### src/rtl/ivs_pend_sched.sv
// Round-robin pending-request scheduler.
// Sticky request bits collect in a 32-bit pending vector. One pending index
// at a time is offered on a valid/ready handshake, and the bit is retired
// when the offer is accepted. The search for the next index starts just
// above the last granted index.
module ivs_pend_sched #(
  parameter int NUM   = 32,
  parameter int IDX_W = 5
) (
  input  logic             clk,
  input  logic             rst_n,
  input  logic             clr,
  input  logic             set_vld,
  input  logic [NUM-1:0]   set_vec,
  output logic             sel_vld,
  output logic [IDX_W-1:0] sel_idx,
  input  logic             sel_rdy,
  output logic [NUM-1:0]   pend_vec,
  output logic [IDX_W:0]   pend_cnt,
  output logic             dup_err
);

  typedef enum logic {
    IDLE  = 1'b0,
    OFFER = 1'b1
  } state_t;

  state_t           state, state_next;
  logic [NUM-1:0]   pend, pend_next;
  logic [NUM-1:0]   acc_mask, set_mask, rot;
  logic [2*NUM-1:0] dbl;
  logic [IDX_W-1:0] ptr, ptr_next;
  logic [IDX_W-1:0] idx_q, idx_next;
  logic [IDX_W-1:0] k, cand;
  logic [IDX_W:0]   cnt_q, cnt_next;
  logic             dup_q, dup_next;
  logic             accept;

  // Retire mask for the accepted offer and the qualified set bits.
  always_comb begin
    accept   = (state == OFFER) && sel_rdy;
    acc_mask = accept ? (NUM'(1) << idx_q) : '0;
    set_mask = set_vld ? set_vec : '0;
  end

  // Next pending vector and duplicate detection; a flush discards everything.
  always_comb begin
    pend_next = (pend & ~acc_mask) | set_mask;
    dup_next  = |(set_mask & pend & ~acc_mask);
    if (clr) begin
      pend_next = '0;
      dup_next  = 1'b0;
    end
  end

  // Popcount of the next pending vector so the count tracks pend_vec exactly.
  always_comb begin
    cnt_next = '0;
    for (int i = 0; i < NUM; i++) begin
      cnt_next = cnt_next + {{IDX_W{1'b0}}, pend_next[i]};
    end
  end

  // Round-robin pick: rotate registered pend by ptr, find lowest set bit.
  always_comb begin
    dbl = {pend, pend} >> ptr;
    rot = dbl[NUM-1:0];
    k   = '0;
    for (int i = NUM - 1; i >= 0; i--) begin
      if (rot[i]) begin
        k = IDX_W'(i);
      end
    end
    cand = k + ptr;
  end

  // Offer state machine: latch a candidate in IDLE, hold it in OFFER until taken.
  always_comb begin
    state_next = state;
    idx_next   = idx_q;
    ptr_next   = ptr;
    case (state)
      IDLE: begin
        if (|pend) begin
          idx_next   = cand;
          state_next = OFFER;
        end
      end
      OFFER: begin
        if (sel_rdy) begin
          ptr_next   = idx_q + IDX_W'(1);
          state_next = IDLE;
        end
      end
      default: state_next = IDLE;
    endcase
    if (clr) begin
      state_next = IDLE;
      ptr_next   = '0;
    end
  end

  // State and datapath registers with synchronous active-low reset.
  always_ff @(posedge clk) begin
    if (!rst_n) begin
      state <= IDLE;
      pend  <= '0;
      ptr   <= '0;
      idx_q <= '0;
      cnt_q <= '0;
      dup_q <= 1'b0;
    end else begin
      state <= state_next;
      pend  <= pend_next;
      ptr   <= ptr_next;
      idx_q <= idx_next;
      cnt_q <= cnt_next;
      dup_q <= dup_next;
    end
  end

  assign sel_vld  = (state == OFFER);
  assign sel_idx  = idx_q;
  assign pend_vec = pend;
  assign pend_cnt = cnt_q;
  assign dup_err  = dup_q;

endmodule

### config.mk
export PLATFORM = asap7
export DESIGN_NAME = ivs_pend_sched
export DESIGN_NICKNAME = d
export VERILOG_FILES = /design/src/rtl/ivs_pend_sched.sv
export SDC_FILE = /design/constraint.sdc
export NUM_CORES = 1
export LEC_CHECK = 0
export BUFFER_PORTS_ARGS = -buffer_cell BUFx2_ASAP7_75t_R
export CAP_MARGIN = 10
export CORE_MARGIN = 1.2
export CORE_UTILIZATION = 40
export CORNER = BC
export CTS_BUF_LIST = BUFx16f_ASAP7_75t_R
export CTS_CLUSTER_DIAMETER = 10
export DETAILED_ROUTE_END_ITERATION = 7
export PLACE_DENSITY = 0.7
export RECOVER_POWER = 25
export SLEW_MARGIN = 30
export SYNTH_ARGS = -nofsm -noshare
export SYNTH_HDL_FRONTEND = slang
export SYNTH_SLANG_ARGS = --single-unit
### constraint.sdc
# times in ps, capacitances in fF
create_clock -name clk -period 1410 [get_ports clk]
set_input_delay 141 -clock clk [delete_from_list [all_inputs] [get_ports clk]]
set_output_delay 141 -clock clk [all_outputs]
set_load 1 [all_outputs]
; ---- After elaboration in Yosys (flattened, before gate mapping)
; Index checks and enable logic that the tools add are counted.
[totals]
reg_bits = 50
inputBits = 37
output_inout_bits = 45
wordCells = 92
[op_classes]
add_sub_neg = 33
n_shift = 2
muxes = 38
bitwise_logic = 7
reduce_logical = 6
[ops]
columns = op, n
row1 = 2-to-1 mux 5 bit, 32
row2 = adder 6 x 1 -> 6 bit, 26
row3 = bitwise AND 32 bit, 3
row4 = 2-to-1 mux 32 bit, 3
row5 = OR reduction 32 bit, 2
row6 = >> shifter 64 x 5 -> 32 bit, 1
row7 = inverter 32 bit, 1
row8 = bitwise OR 32 bit, 1
row9 = left shift 1 x 5 -> 32 bit (first input constant), 1
row10 = adder 5 x 1 -> 6 bit, 1
row11 = adder 4 x 1 -> 5 bit, 1
row12 = adder 5 x 1 -> 5 bit (second input constant), 1
row13 = adder 5 bit, 1
row14 = adder 3 x 1 -> 4 bit, 1
row15 = AND reduction 2 bit, 2
row16 = adder 2 x 1 -> 3 bit, 1
row17 = adder 1 x 1 -> 2 bit, 1
row18 = 2-to-1 mux 1 bit, 2
row19 = inverter 1 bit, 2
row20 = one-hot mux 1 bit (2 select lines), 1
row21 = OR reduction 2 bit, 1
row22 = logical AND 1 bit, 1

; ---- Depth between registers and ports, before layout
; Gate-level depths: netlist (run 1).
[logic_depth]
word_depth = 37
ltp_mapped = 24
depth_no_buf = 24

; ---- Worst setup path after synthesis (run 1)
; No wires, ideal clock.
[synth_timing]
path_type = in2reg
startpoint = in sel_rdy
endpoint = reg cnt_q[4], in the netlist pend_cnt[4]
setup_time_ps = 15.0
t_arrival_ps = 646.4
required_ps = 1395.0
slack_ps = 748.5
path_stages = 23
n_path_buf = 0
path_cell_list = AND3x1 AND3x1 AOI21x1 AOI21x1 NOR2x1 FAx1 INVx1 FAx1 INVx1 FAx1 INVx1 FAx1 INVx1 FAx1 INVx1 FAx1 NOR2x1 FAx1 INVx1 FAx1 FAx1 XNOR2x2 AND2x2
[synth_via]
elab_chain_len = 37
[synth_lines]
columns = item, line
row1 = "start, declared", 17  ; input logic sel_rdy,
row2 = logical AND 1 bit, 41  ; accept = (state == OFFER) && sel_rdy;
row3 = 2-to-1 mux 32 bit, 42  ; acc_mask = accept ? (NUM'(1) << idx_q) : '0;
row4 = inverter 32 bit, 48  ; pend_next = (pend & ~acc_mask) | set_mask;
row5 = bitwise AND 32 bit, 48
row6 = bitwise OR 32 bit, 48
row7 = 2-to-1 mux 32 bit, 50  ; if (clr) begin
row8 = named net pend_next[1], 29  ; logic [NUM-1:0] pend, pend_next;
row9 = adder 1 x 1 -> 2 bit, 60  ; cnt_next = cnt_next + {{IDX_W{1'b0}}, pend_next[i]};
row10 = adder 2 x 1 -> 3 bit, 60
row11 = adder 3 x 1 -> 4 bit, 60
row12 = adder 4 x 1 -> 5 bit, 60
row13 = adder 5 x 1 -> 6 bit, 60
row14 = adder 6 x 1 -> 6 bit (26 in a row), 60
row15 = "end signal, assigned", 117  ; cnt_q <= cnt_next;
row16 = "end, declared", 35  ; logic [IDX_W:0] cnt_q, cnt_next;
; The timed path passes the listed nets, and every way through them passes these cells.
; A chain may end at the register's enable or synchronous reset.

; ---- Final worst setup path (run 1)
; Ends and elaborated chain as after synthesis.

==> metrics, run 1 <==
post-synth cell types 45; routed vias/inst 8.35; DRC 0; placed wire-length estimate 2.32 mm; Setup Skew 3.67 ps; Seq cells post-synth 50; Max Buffers Root-to-Sink 2; synthesized area per cell 0.112 um2; cts hold-fix bufs 0; syn nets 967; Die W 18.3 um; Die ar. 336 um2; mapped cell area 101 um2; Final Hold Fails 0; Max Fanout on Critical Path 6; Pint 0.000161 W; pre-CTS WS 690 ps; WP data arrival 705 ps; synth-to-layout area growth 6.51%; CTS HTree Levels 2; post-synthesis sequential area ratio 0.144; FP Rows 58; routed wire length 2.80 mm; Clock Power Share 0.209; status finished clean; ANT nets after route 0; final setup violation count 0; Filler cells 1278; Final GP Congestion 0.635; CTS tree done; First-pass DRT Iterations 4; Tmin final 679 ps; overall routing resource usage 0.0973; critical path endpoint category register; Synth Flop Type DFFHQNx1; clk sinks 50; peak supply drop 0.862 mV; diode count 0; Clock Latency Late Sink 34 ps; critical path required time 1437 ps; TNS Setup 0 ps; port bufs 81; Max transition margin 0.363; Synth async-reset ratio 0; area of the core 249 um2; post-CTS sizing 0; Switch Pwr 0.000112 W; pwr dens 2530 nW/um2; Initial Utilization 0.408; WL/cell 2.65 um; initial DRC count 232; Worst Setup Start Kind input pin; top achievable clock speed 1470 MHz; Die Height 18.3 um; setup ws final 731 ps; largest net degree at the start of global routing 67; LEAKAGE 73.5 nW; Sw Share 0.410; Reg2Reg Setup Slack 797 ps; via count 8802; RSZ-0062 raised after global routing no; CTS root buf BUFx16f; Post-CTS Setup Inserts 0; clock-pin slew on the worst setup and hold paths 12 ps; # IOs 82; Critical Setup Path Class in2reg; Final Cycle Share 0.481; type of the most critical hold path reg2reg; Inserted Clock Buffers 5; Seq pwr share 0.250; Slew @ Worst Pin 204 ps; Gate Count Post-Synth 902; remaining global-route overflow 0; fin nets 1002; Logic pwr share 0.541; global-route wire length before repair 4.22 mm; vias in the first global route 7617; Pins Over Slew Limit 0; YS warnings 1; Max Cap Violations 0; share of cells above drive strength 1 0.313
## kinds of logic after synthesis
logic type      count (synthesis)  share of synthesized area
simple gates                  349                      0.314
compound gates                303                      0.369
buf+inv                       158                     0.0953
flops                          50                      0.144
fa+ha+maj                      30                     0.0589
xor+xnor                       12                     0.0194
## worst max-delay path, cell delays in order
cell and delay, ps:
BUFx2 16, AND3x1 31, AND3x1 34, AOI21x1 13
AOI21x1 16, NOR2x1 17, FAx1 52, INVx1 14
FAx1 41, INVx1 12, FAx1 30, INVx1 13
FAx1 30, INVx1 13, FAx1 29, INVx1 13
FAx1 46, NOR2x1 21, FAx1 19, INVx1 13
FAx1 28, FAx1 20, XNOR2x2 24, AND2x2 14
## routing by layer
metal  track usage  vias up  wire [um]
M1               -     3223          -
M2           0.222     4839        958
M3           0.208      679       1440
M4          0.0243       61        346
M5          0.0150        0         55
M6               0        0          0
M7               0        -          0
## cell usage after synthesis (4+ instances only)
| library cell | count | area, um2 |
|---|---|---|
| INVx1 | 97 | 4.24 |
| NOR2x1 | 85 | 7.44 |
| OA211x2 | 77 | 8.98 |
| OR3x1 | 70 | 6.12 |
| AOI21x1 | 66 | 7.70 |
| NAND2x1 | 65 | 5.69 |
| DFFHQNx1 | 50 | 14.6 |
| BUFx2 | 44 | 3.21 |
| AND3x1 | 42 | 3.67 |
| AND2x2 | 39 | 3.41 |
| OA21x2 | 34 | 3.47 |
| AO21x1 | 30 | 2.62 |
| FAx1 | 28 | 5.72 |
| AO22x1 | 20 | 2.62 |
| AOI211x1 | 19 | 3.32 |
| OAI21x1 | 15 | 1.75 |
| OR2x2 | 15 | 1.31 |
| AO221x1 | 13 | 1.90 |
| AND4x1 | 11 | 1.12 |
| NAND3x1 | 10 | 1.60 |
| BUFx3 | 7 | 0.612 |
| BUFx6f | 6 | 0.875 |
| XNOR2x2 | 6 | 0.962 |
| AO32x1 | 5 | 0.583 |
| OR4x1 | 5 | 0.510 |
| OA31x2 | 4 | 0.875 |
## cell type report
| type | count | area [um2] | share of cell area |
|---|---|---|---|
| timing repair buffer | 88 | 6.69 | 0.0619 |
| sequential | 50 | 14.6 | 0.135 |
| inverter | 98 | 4.33 | 0.0401 |
| clock buffer | 5 | 1.60 | 0.0148 |
| tap | 116 | 3.38 | 0.0313 |
| multi-input combinational | 694 | 77.2 | 0.714 |
| clock inverter | 3 | 0.248 | 0.00229 |
## sequential cells by signal, indices dropped and copies added (netlist names)
| register | count |
|---|---|
| pend_vec | 32 |
| pend_cnt | 6 |
| ptr | 5 |
| sel_idx | 5 |
| dup_err | 1 |
| sel_vld | 1 |
## stage by stage
step,utilization,area [um2],hold slack (ps),instances,power (W)
4_1_cts,0.433,108,62.9,1052,0.000274
3_5_place_dp,0.426,106,62.8,1044,0.000218
5_1_grt,0.435,108,65.8,1054,0.000282
2_1_floorplan,-,101,54.5,902,0.000199
6_report,0.435,108,63.9,1054,0.000273
3_3_place_gp,0.426,106,62.1,1044,0.000217
## cells in the final DEF, fill, tap and decap left out, drive strengths merged, types with 3 or more instances in the layout
cell and n:
AND4 11, AO221 13, AO32 5, AOI21 66, AO222 3, AO21 30, AND2 39, AO33 3
NOR3 3, AO211 3, OA21 34, AO22 20, DFFHQN 50, OAI21 15, NAND3 10, OR2 15
XOR2 3, OA31 4, BUF 93, NOR2 85, AND3 42, OR3 70, FA 28, OA211 77
XNOR2 9, AOI211 19, INV 101, NAND2 66, OR4 5
## worst paths after layout
path              cells past startpoint     endpoint         from
setup / recovery                     24  pend_cnt[4]      sel_rdy
hold / removal                        3  pend_vec[0]  pend_vec[0]
setup reg to reg                     24  pend_cnt[4]      sel_vld
hold reg to reg                       3  pend_vec[0]  pend_vec[0]
## power by group through the flow
stage                      Clock, W  Combinational (W)  Sequential [W]
final                     0.0000572           0.000148       0.0000684
after global routing      0.0000585           0.000155       0.0000685
after CTS                 0.0000570           0.000148       0.0000683
after detailed placement          0           0.000148       0.0000698
after global placement            0           0.000147       0.0000697
after floorplan                   0           0.000134       0.0000657
No activity file was read; power rests on OpenSTA's default activity.
==> run 2: changes to the inputs <==
- PLACE_DENSITY: 0.7 -> 0.72
- clock period: 1410 -> 560 ps (I/O delays scaled with it)
==> run 2 against run 1 <==
The run now ends with negative setup slack unresolved. Die area did not move. Count of clock-buffer cells in the layout grew 1. Utilization increased by 2.8 points. Setup slack got worse by 750 ps. Cell area increased by 6.5%. Non-clock buffer count grew 65. First-iteration DRC count increased by 14%. Combinational power rose to 2.9 times the previous value.
==> metrics, run 2 (same netlist as run 1, synthesis figures left out) <==
overall routing resource usage 0.0993; failing checks negative setup slack; Tmin final 575 ps; WP data arrival 600 ps; most frequent cells in the layout INVx1 (96), BUFx2 (85), NOR2x1 (84); crit path buf inv count 8; CTS HTree Levels 2; vias in the first global route 7882; Final Hold Fails 0; clock-pin slew on the worst setup and hold paths 12 ps; share of cells above drive strength 1 0.366; routed wire length 2.86 mm; Die Height 18.3 um; First-pass DRT Iterations 4; Final Cycle Share 1.03; Clock Latency Late Sink 34 ps; final setup violation count 2; port bufs 81; CTS tree done; ANT nets after route 0; status finished, violations left; Pwr Total 0.000758 W; DRC 0; area of the core 249 um2; Most common cell on crit path FAx1; Die W 18.3 um; fin nets 1067; largest net degree at the start of global routing 50; placed wire-length estimate 2.42 mm; Sw Share 0.391; Pint 0.000461 W; post-route cell area 115 um2; critical path required time 585 ps; initial DRC count 264; critical path endpoint category register; synth-to-layout area growth 13.4%; routed vias/inst 8.05; cts hold-fix bufs 0; Reg2Reg Setup Slack -15 ps; Die ar. 336 um2; Worst Setup Start Kind register; Initial Utilization 0.408; Slew @ Worst Pin 159 ps; crit path max-delay cell type DFFHQNx1; Filler cells 1321; Max Fanout on Critical Path 5; CTS root buf BUFx16f; Clock Power Share 0.209; Seq pwr share 0.220; WL/cell 2.56 um; via count 9013; # IOs 82; type of the most critical hold path in2reg; Pins Over Slew Limit 0; remaining global-route overflow 0; global-route wire length before repair 4.30 mm; Max Cap Violations 0; Critical Setup Path Class reg2reg; top achievable clock speed 1740 MHz; Inserted Clock Buffers 5; commonest non-fill, non-tap cell in the layout INVx1; Logic pwr share 0.572; Switch Pwr 0.000297 W; pwr dens 6590 nW/um2; RSZ-0062 raised after global routing yes; Max transition margin 0.504; Final GP Congestion 0.621; peak supply drop 2.66 mV; Setup Skew 3.12 ps; diode count 0; Largest register FFs 32; LEAKAGE 81.0 nW; TNS Setup -22.6 ps; Max Buffers Root-to-Sink 2; clk sinks 50; Final Util 0.463; FP Rows 58; setup ws final -15.3 ps; placed inst area 112 um2; Crit path largest cell delay 42 ps; cell family with most CP delay adder cells
run 2: cell count changes in the layout (fill, tap and decap cells not counted), moves of 2 or more:
cell | previous run | this run
BUFx3 | 5 | 56
BUFx6f | 1 | 12
AND3x1 | 42 | 36
AND3x2 | 0 | 4
BUFx2 | 81 | 85
AND3x4 | 0 | 2
run 2: power by group through the flow:
stage | Sequential [W] | Combinational, W | Clock (W)
2_1_floorplan | 0.000166 | 0.000339 | 0
3_3_place_gp | 0.000170 | 0.000417 | 0
3_5_place_dp | 0.000170 | 0.000418 | 0
4_1_cts | 0.000167 | 0.000426 | 0.000159
5_1_grt | 0.000167 | 0.000454 | 0.000163
6_report | 0.000166 | 0.000433 | 0.000158
run 2: metrics by stage:
stage	setup WS, ps	hold slack, ps	cells
finish	-15.3	42.5	1119
global route	-35.1	44.2	1119
global placement	-39.6	62.4	1109
detailed placement	-45.7	62.1	1109
floorplan	-4.38	54.5	902
CTS	-19.6	43.0	1118
run 2: final timing paths:
path,startpoint,cells past startpoint,end
max,sel_idx[4],25,pend_cnt[4]
min reg2reg,sel_idx[0],2,ptr[0]
max reg2reg,sel_idx[4],25,pend_cnt[4]
min,set_vec[16],3,pend_vec[16]
run 2: final cells by class:
| class | instances | area [um2] | area share |
|---|---|---|---|
| well taps | 116 | 3.38 | 0.0294 |
| inverters | 98 | 4.34 | 0.0378 |
| multi-input cells | 694 | 77.5 | 0.674 |
| repair buffers | 153 | 12.8 | 0.112 |
| clock inverters | 2 | 0.423 | 0.00368 |
| flip-flops and latches | 50 | 14.6 | 0.127 |
| clock buffers | 6 | 1.92 | 0.0167 |
run 2: worst min-delay path, cell delays in order:
cell and delay [ps]:
BUFx2 12, AOI21x1 10, NOR2x1 9
run 2: metal layers:
layer	routed length [um]	global-route usage	vias up
M7	0	0	-
M6	1	0	0
M5	81	0.0192	2
M4	316	0.0230	86
M3	1520	0.220	686
M2	945	0.215	4887
M1	-	-	3352
run 2: timing repair:
action,in CTS,in global routing
pin swaps,3,3
endpoints found under the setup margin,2,4
setup buffers,1,1
gates resized for setup,3,1
